==> src/rtl/uart_frame_scheduler_pkg.sv <==
// Shared types and ASCII helpers for the UART frame scheduler.
// Imported by uart_frame_scheduler.
package uart_sched_pkg;

    typedef enum logic [1:0] {
        IDLE,
        LOAD,
        WAIT_DONE,
        HOLDOFF
    } sched_state_t;

    localparam logic [7:0] ASCII_ZERO = 8'h30;
    localparam logic [7:0] ASCII_CR   = 8'h0D;
    localparam logic [7:0] ASCII_LF   = 8'h0A;
    localparam logic [7:0] ASCII_BAD  = 8'h3F;

    // Returns {ascii_byte, bad}; non-BCD nibbles map to '?'.
    function automatic logic [8:0] bcd_to_ascii(input logic [3:0] nibble);
        if (nibble > 4'd9) begin
            return {ASCII_BAD, 1'b1};
        end
        return {ASCII_ZERO + {4'h0, nibble}, 1'b0};
    endfunction

endpackage

==> src/rtl/uart_frame_scheduler_arbiter.sv <==
// Two-way round-robin arbiter; remembers the last winner and favours the other
// requester when both ask at once.
module rr_arbiter2 (
    input  logic       clk,
    input  logic       rst,
    input  logic [1:0] req,
    input  logic       advance,
    output logic [1:0] grant
);

    // 1 means requester 1 won last, so requester 0 has priority
    logic last_one;

    always_comb begin
        grant = 2'b00;
        case (req)
            2'b01:   grant = 2'b01;
            2'b10:   grant = 2'b10;
            2'b11:   grant = last_one ? 2'b01 : 2'b10;
            default: grant = 2'b00;
        endcase
    end

    always_ff @(posedge clk) begin
        if (rst) begin
            last_one <= 1'b1;
        end else if (advance) begin
            last_one <= grant[1];
        end
    end

endmodule

==> src/rtl/uart_frame_scheduler.sv <==
// Arbitrates two BCD time sources onto one byte UART transmitter, sending
// "HH:MM" (plus optional CR LF) per grant, followed by a rate-limiting holdoff.
module uart_frame_scheduler
    import uart_sched_pkg::*;
#(
    parameter int unsigned HOLDOFF_CYCLES = 50000000,
    parameter bit          SEND_CRLF      = 1'b1,
    parameter logic [7:0]  SEP_CHAR       = 8'h3A
) (
    input  logic        clk,
    input  logic        rst,
    input  logic [1:0]  req,
    input  logic [15:0] digits0,
    input  logic [15:0] digits1,
    output logic [1:0]  ack,
    output logic [7:0]  tx_data,
    output logic        tx_start,
    input  logic        tx_done,
    output logic        busy,
    output logic        frame_done,
    output logic        bad_digit
);

    localparam int unsigned HOLD_W   = $clog2(HOLDOFF_CYCLES + 1);
    localparam logic [2:0]  LAST_IDX = SEND_CRLF ? 3'd6 : 3'd4;

    sched_state_t      state;
    logic [2:0]        idx;
    logic [HOLD_W-1:0] hold_cnt;
    logic [15:0]       payload;
    logic              bad;

    logic [1:0]  arb_grant;
    logic        arb_advance;
    logic [15:0] grant_digits;
    logic [8:0]  next_byte;

    function automatic logic [8:0] frame_byte(input logic [2:0] i, input logic [15:0] p);
        logic [8:0] r;
        r = '0;
        case (i)
            3'd0:    r = bcd_to_ascii(p[15:12]);
            3'd1:    r = bcd_to_ascii(p[11:8]);
            3'd2:    r = {SEP_CHAR, 1'b0};
            3'd3:    r = bcd_to_ascii(p[7:4]);
            3'd4:    r = bcd_to_ascii(p[3:0]);
            3'd5:    r = {ASCII_CR, 1'b0};
            3'd6:    r = {ASCII_LF, 1'b0};
            default: r = '0;
        endcase
        return r;
    endfunction

    rr_arbiter2 u_arb (
        .clk     (clk),
        .rst     (rst),
        .req     (req),
        .advance (arb_advance),
        .grant   (arb_grant)
    );

    // Byte launched on the next edge: byte 0 of the incoming payload at grant,
    // otherwise the following byte of the latched payload.
    always_comb begin
        arb_advance  = (state == IDLE) && (req != 2'b00);
        grant_digits = arb_grant[1] ? digits1 : digits0;
        if (state == IDLE) begin
            next_byte = frame_byte(3'd0, grant_digits);
        end else begin
            next_byte = frame_byte(idx + 3'd1, payload);
        end
    end

    always_ff @(posedge clk) begin
        if (rst) begin
            state      <= IDLE;
            idx        <= '0;
            hold_cnt   <= '0;
            payload    <= '0;
            bad        <= 1'b0;
            ack        <= '0;
            tx_data    <= '0;
            tx_start   <= 1'b0;
            busy       <= 1'b0;
            frame_done <= 1'b0;
            bad_digit  <= 1'b0;
        end else begin
            ack        <= '0;
            tx_start   <= 1'b0;
            frame_done <= 1'b0;
            bad_digit  <= 1'b0;
            case (state)
                IDLE: begin
                    if (req != 2'b00) begin
                        payload  <= grant_digits;
                        idx      <= '0;
                        bad      <= next_byte[0];
                        tx_data  <= next_byte[8:1];
                        tx_start <= 1'b1;
                        ack      <= arb_grant;
                        busy     <= 1'b1;
                        state    <= LOAD;
                    end
                end
                LOAD: begin
                    tx_data <= '0;
                    state   <= WAIT_DONE;
                end
                WAIT_DONE: begin
                    if (tx_done) begin
                        if (idx == LAST_IDX) begin
                            hold_cnt   <= HOLD_W'(HOLDOFF_CYCLES - 1);
                            frame_done <= 1'b1;
                            bad_digit  <= bad;
                            state      <= HOLDOFF;
                        end else begin
                            idx      <= idx + 3'd1;
                            bad      <= bad | next_byte[0];
                            tx_data  <= next_byte[8:1];
                            tx_start <= 1'b1;
                            state    <= LOAD;
                        end
                    end
                end
                HOLDOFF: begin
                    if (hold_cnt == '0) begin
                        busy  <= 1'b0;
                        state <= IDLE;
                    end else begin
                        hold_cnt <= hold_cnt - HOLD_W'(1);
                    end
                end
                default: state <= IDLE;
            endcase
        end
    end

endmodule
==> config.mk <==
export PLATFORM = asap7
export DESIGN_NAME = uart_frame_scheduler
export DESIGN_NICKNAME = d
export VERILOG_FILES = /design/src/rtl/uart_frame_scheduler_pkg.sv /design/src/rtl/uart_frame_scheduler_arbiter.sv /design/src/rtl/uart_frame_scheduler.sv
export SDC_FILE = /design/constraint.sdc
export NUM_CORES = 1
export LEC_CHECK = 0
export ABC_AREA = 1
export BUFFER_PORTS_ARGS = -buffer_cell BUFx2_ASAP7_75t_R
export CAP_MARGIN = 20
export CORE_AREA = 1 1 16.1 16.3
export CORNER = BC
export CTS_CLUSTER_DIAMETER = 15
export DETAILED_ROUTE_END_ITERATION = 6
export DIE_AREA = 0 0 17.1 17.3
export GPL_TIMING_DRIVEN = 0
export SLEW_MARGIN = 20
export SYNTH_ARGS = -nofsm -noshare
export SYNTH_HDL_FRONTEND = slang
export SYNTH_HIERARCHICAL = 1
export SYNTH_MINIMUM_KEEP_SIZE = 0
export SYNTH_SLANG_ARGS = --single-unit
==> constraint.sdc <==
# times in ps, capacitances in fF
create_clock -name clk -period 533 [get_ports clk]
set_input_delay 106.6 -clock clk [delete_from_list [all_inputs] [get_ports clk]]
set_output_delay 106.6 -clock clk [all_outputs]
set_load 5 [all_outputs]
==> results of run 1 <==
[per-stage QoR]
step / hold slack, ps / instances / instance area, sq um / total power, mW / util
floorplan: 34.3 / 465 / 55.7 / 0.445 / -
detailed placement: 37.0 / 625 / 62.5 / 0.476 / 0.274
global route: 39.6 / 641 / 65.0 / 0.679 / 0.285
global placement: 37.4 / 625 / 62.5 / 0.476 / 0.274
finish: 38.3 / 641 / 65.0 / 0.659 / 0.285
CTS: 37.6 / 641 / 65.0 / 0.663 / 0.285
[synthesized netlist by cell type (all sizes together) (4+ instances only)]
library cell	number
DFFHQN	60
OA211	7
XNOR2	4
NAND2	58
AND3	16
BUF	22
OR4	8
OAI21	27
NAND3	10
NOR2	35
OA21	26
AOI21	44
XOR2	8
AND2	32
AO21	39
INV	58
[critical path, cell delays in order, from the launching register on]
cell and delay, ps:
DFFHQNx1 53, NAND2x2 22, NOR2x2 17, NAND2x2 21, NOR2x2 21, NAND2x2 13, NOR2x1 9, AOI21x1 40
NOR2x2 35, BUFx12f 24, AOI21x1 10
[power breakdown]
group / leakage [nW] / internal, mW / switching, mW
Sequential: 9.74 / 0.199 / 0.0148
Combinational: 29.1 / 0.111 / 0.143
Clock: 2.23 / 0.124 / 0.0665
Total: 41.1 / 0.435 / 0.224
[metal layers]
layer / vias up / part of all wire / track usage
M2: 1998 / 0.41 / 0.0932
M7: - / 0 / 0
M6: 0 / 0 / 0
M1: 1636 / - / -
M3: 101 / 0.49 / 0.0909
M5: 0 / 0.028 / 0.0105
M4: 32 / 0.068 / 0.0230
[registers in the layout, indices dropped and copies added (netlist names), 2 cells and up]
signal,cells
hold_cnt,26
payload,16
idx,3
ack,2
state,2
tx_data,5
[worst paths after layout]
path                    start      endpoint  slack, ps  cells past startpoint
setup / recovery  hold_cnt[0]  hold_cnt[20]        246                     10
hold / removal    payload[12]   payload[12]         38                      1
setup reg to reg  hold_cnt[0]  hold_cnt[20]        246                     10
hold reg to reg   payload[12]   payload[12]         38                      1
[kinds of logic after synthesis]
group | count (synthesis) | share of synthesized area
AOI/OAI and AO/OA | 146 | 0.280
xor gates and xnor gates | 12 | 0.0346
buffers and inverters | 81 | 0.0867
DFF | 60 | 0.314
other | 1 | 0.000786
and+or+nand+nor | 164 | 0.283
[final cells by class]
type,instances,area share
plain buffers,22,0.0276
clock buffers,16,0.0388
well taps,112,0.0502
repair buffers,48,0.0538
tie cells,2,0.00135
multi-input cells,322,0.512
inverters,59,0.0467
flip-flops and latches,60,0.269
==> impl_results.md, run 1 <==
* Final Max Slew Viols at 0
* RSZ-0062 raised after global routing: no
* DIE WIDTH at ~17 um
* Leak at between 40 and 50 nW
* Clk Latency, worst-skew pair at roughly 47 ps
* Vias in the first global route at roughly 3600
* Clock transition at path regs at 17 ps
* WL final at ~1.0 mm
* Row count at 56
* Share of the synthesized area in the top cell type at 0.314
* Worst vdd ir at between 2000 and 2500 uV
* Die Area at around 300 sq um
* Root buffer cell: BUFx4
* Top Ports at a little over 50
* Count of buffers from port buffering at 48
* WP data required at about 570 ps
* Hpwl dp at 814 um
* Largest net degree at the start of global routing at 11
* M4 wire len at slightly above 70 um
* DR vias/cell at about 5.9
* Number of detailed-route iterations in the first pass at 2
* CTS Buffer Depth at 2
* H-tree depth at 3
* CTS resizes at 0
* Worst setup EP type: flip-flop
* Initial DRC Count at 73
* CTS buffer count at 9
* F_max at 3490 MHz
* Synth area leader: DFFHQNx1
* # DRC at 0
* Cells after Synth at about 460
* Startpoint Class: flip-flop
* Crit path max fanout at 10
* Die Y at between 15 and 20 um
* Syn Area/Cell at ~0.12 sq um
* Commonest non-fill, non-tap cell in the layout: BUFx2
* First-pass GRT wire length at ~1.7 mm
* Slew @ Worst Pin at ~140 ps
* Core area at between 200 and 250 sq um
* HP Class: flip-flop to flip-flop
* Asr flop ratio synth at 0
* Post-synth cell types at 28
* Area Growth Syn to Fin at 16.8%
* # Post-CTS Setup Buffers at 0
* Worst slew margin at 0.576
* Routed vias at 3767
* Max cap viols at 0
* Final setup viols at 0
* GRT Resource Usage Total at 0.0447
* Routed Antenna Nets at 0
* Fin. Hold Viols at 0
* TritonCTS clock tree: built
* Final WS setup at approximately 250 ps
* # diodes at 0
* Share of layout cells above drive strength 1 at 0.329
* Yosys reg bits at 60
* Pre-CTS WS at between 200 and 250 ps
* Layout Nets at about 560
* Clock Skew at between 2 and 3 ps
* Tmin final at about 290 ps
* DR WL/cell at 1.63 um
* Fin Setup TNS at 0 ps
* Crit path DAT at approximately 320 ps
* Starting Density at 0.244
* M3 WL at approximately 520 um
* Ys flop type: DFFHQNx1
* Pwr per Cell Area at roughly 10000 nW/um^2
* Syn. warnings at 33
* Crit share post-route at 0.538
* GP Congestion at 0.527
* Post-synthesis sequential area ratio at 0.314
* Fillers at between 1000 and 1500
* GRT overflow at 0
* Hold-fix buffer count after cts at 0
* Clock Sinks at 60
* Multi-input combinational cell area at about 33 sq um
* Syn Std Cell Area at 55.7 sq um
* Worst Path Class, Setup: flip-flop to flip-flop
* M2 Wirelength at ~430 um
* Status: finished clean
* Most frequent cells in the layout: 71 x BUFx2, 60 x DFFHQNx1, 55 x INVx1, 55 x NAND2x1, 44 x AOI21x1
* Sequential Area at 17.5 sq um
* Top post-synthesis cells by area: DFFHQNx1 31%, AOI21x1 9.2%, NAND2x1 8.6%, AO21x1 6.1%, OAI21x1 5.7%
Power figures use the tool's default switching activity.
==> run 2, diff against run 1 <==
==> constraint.sdc (replaced) <==
# times in ps, capacitances in fF
create_clock -name clk -period 250 [get_ports clk]
set_input_delay 50 -clock clk [delete_from_list [all_inputs] [get_ports clk]]
set_output_delay 50 -clock clk [all_outputs]
set_load 5 [all_outputs]
==> impl_results.md, run 2 (synthesized netlist as in run 1, its figures left out) <==
* DR vias/cell at ~5.9
* Fin. Hold Viols at 0
* Hpwl dp at 821 um
* RSZ-0062 raised after global routing: no
* Largest register FFs at 26
* M4 wire len at just over 60 um
* Post-DP Area at approximately 62 sq um
* Starting Density at 0.244
* Most frequent cells in the layout: 69 x BUFx2, 58 x DFFHQNx1, 55 x NAND2x1
* Status: finished clean
* Vias in the first global route at about 3700
* Final WS setup at just under 10 ps
* Routed vias at ~3800
* First-pass GRT wire length at 1.74 mm
* M2 Wirelength at ~450 um
* Worst slew margin at 0.575
* Largest net degree at the start of global routing at 11
* Root buffer cell: BUFx4
* DIE WIDTH at 17.1 um
* Crit path DAT at approximately 280 ps
* GRT overflow at 0
* Leak at between 40 and 50 nW
* Clk Latency, worst-skew pair at 47 ps
* Crit share post-route at 0.961
* Max cap viols at 0
* Tmin final at 240 ps
* Die Area at 296 sq um
* Design Area, Final at between 60 and 70 sq um
* NetSw at between 0.4 and 0.5 mW
* Commonest non-fill, non-tap cell in the layout: BUFx2
* Clock Skew at 3.39 ps
* Comb pwr share at 0.416
* Count of buffers from port buffering at 48
* WL final at 1.06 mm
* Initial DRC Count at 71
* Power after layout at 1.31 mW
* HP Class: input port to flip-flop
* Switching fraction of total power at 0.364
* Die Y at about 17 um
* Share of layout cells above drive strength 1 at 0.340
* Number of detailed-route iterations in the first pass at 2
* Worst setup EP type: flip-flop
* WP data required at around 290 ps
* Routed Antenna Nets at 0
* Pre-CTS WS at -30.9 ps
* Top Ports at 51
* Cells along the critical path: NAND2x1 -> NOR2x1 -> NAND2x2 -> NOR2x2 -> NAND3x1 -> OAI21x1 -> BUFx2 -> AND2x2 -> AOI21x1
* Internal power at 0.836 mW
* # DRC at 0
* DR WL/cell at 1.65 um
* Slowest cell on the critical path: DFFHQNx2
* # diodes at 0
* DR top layer: M5
* F_max at approximately 4200 MHz
* Largest Register: hold_cnt
* Flop pwr share at 0.347
* Row count at 56
* Final Util at 0.284
* Layout Nets at around 570
* Hold-fix buffer count after cts at 0
* Slew @ Worst Pin at 136 ps
* Crit path max fanout at 10
* Worst vdd ir at just over 4000 uV
* Area Growth Syn to Fin at 16.3%
* Top flop regs: hold_cnt (26), payload (16), tx_data (5)
* CTS buffer count at 9
* Final Max Slew Viols at 0
* TritonCTS clock tree: built
* Final setup viols at 0
* GRT Resource Usage Total at 0.0454
* Pwr per Cell Area at a little over 20000 nW/um^2
* Core area at approximately 230 sq um
* Clock transition at path regs at ~16 ps
* Startpoint Class: flip-flop
* GP Congestion at between 0.5 and 0.6
* Power share of the clock group at 0.236
* Crit path largest cell delay at about 51 ps
* Hold Slack at around 20 ps
* Clock Sinks at 60
* CTS Buffer Depth at 2
* Worst Path Class, Setup: flip-flop to flip-flop
* H-tree depth at 3
* M3 WL at 517 um
==> run 2: final timing paths <==
kind	from	endpoint	slack (ps)	cells past startpoint
worst max-delay path	hold_cnt[4]	state[1]	10	9
worst min-delay path	req[1]	u_arb/last_one	20	3
worst max register to register	hold_cnt[4]	state[1]	10	9
worst min register to register	payload[12]	payload[12]	38	1
==> run 2: worst max-delay path, delay by kind of cell, from the launching register on <==
| family | cells | cell delay, ps |
|---|---|---|
| flops | 1 | 51 |
| buf+inv | 1 | 36 |
| simple gates | 6 | 120 |
| compound gates | 2 | 19 |
==> run 2: layout make-up <==
| type | count | area (sq um) |
|---|---|---|
| Tap cell | 112 | 3.27 |
| Clock buffer | 14 | 1.74 |
| Timing Repair Buffer | 52 | 3.85 |
| Multi-Input combinational cell | 322 | 33.3 |
| Sequential cell | 60 | 17.5 |
| Clock inverter | 2 | 0.146 |
| Fill cell | 1077 | 163 |
| Inverter | 59 | 3.05 |
| Tie cell | 2 | 0.0875 |
| Buffer | 22 | 1.79 |
==> run 2: timing repair <==
action	4_1_cts	5_1_grt
setup buffers	1	3
pin swaps	1	0
endpoints found under the setup margin	16	21
gates resized for setup	0	2
==> run 2: routing by layer <==
metal / vias to the layer above / global-route usage
M7: - / 0
M6: 0 / 0
M5: 0 / 0.0138
M4: 34 / 0.0197
M3: 106 / 0.0899
M2: 2044 / 0.0983
M1: 1644 / -
==> run 2: power groups by stage <==
stage	clock [mW]	combinational [mW]	sequential, mW
floorplan	0	0.483	0.466
global placement	0	0.545	0.470
detailed placement	0	0.546	0.469
CTS	0.315	0.549	0.457
global route	0.326	0.574	0.459
finish	0.311	0.547	0.456
==> run 2: stage by stage <==
stage / std cells / TNS [ps]
floorplan: 465 / -36.8
global placement: 625 / -322
detailed placement: 625 / -350
CTS: 642 / 0
global route: 645 / 0
finish: 645 / 0
==> run 3, diff against run 2 <==
--- a/config.mk
+++ b/config.mk
@@ -5,14 +5,14 @@
 export SDC_FILE = /design/constraint.sdc
 export NUM_CORES = 1
 export LEC_CHECK = 0
-export ABC_AREA = 1
+export ABC_AREA = 0
 export BUFFER_PORTS_ARGS = -buffer_cell BUFx2_ASAP7_75t_R
 export CAP_MARGIN = 20
-export CORE_AREA = 1 1 16.1 16.3
+export CORE_AREA = 2 2 16.8 17
 export CORNER = BC
 export CTS_CLUSTER_DIAMETER = 15
 export DETAILED_ROUTE_END_ITERATION = 6
-export DIE_AREA = 0 0 17.1 17.3
+export DIE_AREA = 0 0 18.8 19
 export GPL_TIMING_DRIVEN = 0
 export SLEW_MARGIN = 20
 export SYNTH_ARGS = -nofsm -noshare
==> impl_results.md, run 3 <==
* DIE WIDTH at about 19 um
* # DRC at 0
* Crit share post-route at 0.915
* Hold Path Depth at 3
* Largest register FFs at 26
* Starting Density at 0.251
* Syn Area/Cell at 0.121 sq um
* Largest net degree at the start of global routing at 11
* Vias in the first global route at 3982
* DR vias/cell at ~6.8
* Clk Latency, worst-skew pair at ~46 ps
* Die Y at around 19 um
* M3 WL at just over 600 um
* Cell count after placement at between 600 and 700
* Syn. warnings at 33
* WL final at 1.26 mm
* Layout Nets at around 540
* Max cap viols at 0
* R2R Path Start: hold_cnt[0]
* CTS Buffer Depth at 2
* Hpwl dp at about 980 um
* Commonest non-fill, non-tap cell in the layout: BUFx2
* GP Congestion at about 0.57
* M2 Wirelength at roughly 500 um
* Tmin final at roughly 230 ps
* Top Ports at just over 50
* Number of detailed-route iterations in the first pass at 3
* Asr flop ratio synth at 0
* Final Max Slew Viols at 0
* Slew @ Worst Pin at between 50 and 60 ps
* RSZ-0062 raised after global routing: no
* Yosys reg bits at 60
* WP data required at 283 ps
* Core area at ~210 sq um
* Clock Skew at approximately 2.8 ps
* Routed vias at roughly 4200
* Cells after Synth at about 450
* Worst slew margin at 0.815
* Worst setup EP type: flip-flop
* Share of the synthesized area in the top cell type at 0.324
* GRT overflow at 0
* F_max at around 4400 MHz
* DR WL/cell at roughly 2.0 um
* Root buffer cell: BUFx4
* Post-synth cell types at 39
* CTS buffer count at 9
* Hold-fix buffer count after cts at 0
* Startpoint Class: flip-flop
* TritonCTS clock tree: built
* HP Class: input port to flip-flop
* Crit path max fanout at 10
* GRT Resource Usage Total at 0.0431
* Fin. Hold Viols at 0
* Top flop regs: hold_cnt (26), payload (16), tx_data (5)
* Area Growth Syn to Fin at 15.5%
* Cell Count, Final, Fillers Out at roughly 620
* Share of layout cells above drive strength 1 at 0.377
* First-pass GRT wire length at about 2 mm
* Die Area at 357 sq um
* Top post-synthesis cells by area: DFFHQNx1 32%, OA211x2 6.5%, AO21x1 5.8%, AND3x1 5.2%, NAND2x1 4.4%
* Ys flop type: DFFHQNx1
* Clock transition at path regs at 16 ps
* Post-synthesis sequential area ratio at 0.324
* H-tree depth at 3
* Top-count cell post-synth: DFFHQNx1
* Crit path DAT at about 260 ps
* Initial DRC Count at between 150 and 200
* Min-delay src: req[1]
* Synth cell count leaders: 60 x DFFHQNx1, 48 x INVx1, 36 x AO21x1, 32 x AND3x1, 30 x OA211x2
* Worst setup path start: hold_cnt[0]
* # diodes at 0
* Reg2reg path depth at 8
* Worst Path Class, Setup: flip-flop to flip-flop
* Row count at between 50 and 60
* Routed Antenna Nets at 0
* Largest Register: hold_cnt
* Synth area leader: DFFHQNx1
* Status: finished clean
* M4 wire len at between 100 and 150 um
* Most frequent cells in the layout: 70 x BUFx2, 60 x DFFHQNx1, 48 x INVx1
* CTS resizes at 0
* # Post-CTS Setup Buffers at 0
* Syn Std Cell Area at roughly 54 sq um
* Count of buffers from port buffering at 48
* Clock Sinks at 60
* Final setup viols at 0
-- run 3: changes by cell type after synthesis, moves of 10 or more --
cell / delta
AND3x1: +16
OA21x2: -19
AOI21x1: -26
NAND2x1: -28
OAI21x1: -15
NOR2x1: -19
OR3x1: +22
AOI211x1: +10
OA211x2: +23
-- run 3: worst max-delay path, cell delays in order, from the launching register on --
cell,delay (ps)
DFFHQNx1,53
AND5x1,40
AND4x1,27
BUFx6f,17
AOI21x1,12
BUFx6f,18
BUFx6f,18
OA21x2,16
AOI211x1,10
-- run 3: final timing paths --
path / endpoint / slack, ps
setup / recovery: hold_cnt[13] / 21
hold / removal: ack[0] / 24
setup reg to reg: hold_cnt[13] / 21
hold reg to reg: bad_digit / 42
-- run 3: area by class of cell --
| class | count | area [sq um] |
|---|---|---|
| clock buffer | 15 | 1.69 |
| tap | 108 | 3.15 |
| multi-input combinational | 300 | 30.9 |
| fill | 1011 | 153 |
| buffer | 35 | 3.43 |
| timing repair buffer | 48 | 3.50 |
| inverter | 49 | 2.16 |
| sequential | 60 | 17.5 |
| tie | 2 | 0.0875 |
-- run 3: kinds of logic (layout without fill, tap and decap cells) --
| family | count (synthesis) | in the layout | share of synthesized area |
|---|---|---|---|
| XOR/XNOR | 3 | 3 | 0.00891 |
| buffers and inverters | 84 | 147 | 0.103 |
| flip-flops | 60 | 60 | 0.324 |
| AO/OA/AOI/OAI | 126 | 126 | 0.266 |
| AND/OR/NAND/NOR | 171 | 171 | 0.297 |
| other | 1 | 2 | 0.000810 |
-- run 3: metal layers --
layer	global-route usage	part of all wire	vias up
M7	0	0	-
M2	0.0943	0.41	2253
M3	0.0834	0.48	198
M5	0.0158	0.029	0
M1	-	-	1693
M6	0	0	0
M4	0.0172	0.082	30
-- run 3: stage by stage --
step                setup TNS [ps]  setup WS (ps)  area (sq um)  utilization  hold slack (ps)
global placement             -3.39          -3.39          60.7        0.282             41.6
global route                     0           15.6          62.4        0.290             23.5
detailed placement           -5.59          -5.59          60.7        0.282             42.4
floorplan                        0           27.4          54.0            -             40.2
finish                           0           21.3          62.4        0.290             24.2
CTS                              0           22.9          62.4        0.290             22.7
Power of run 3 is not shown: default switching activity piles up to over one toggle a cycle in this logic, so the estimate is an artifact.
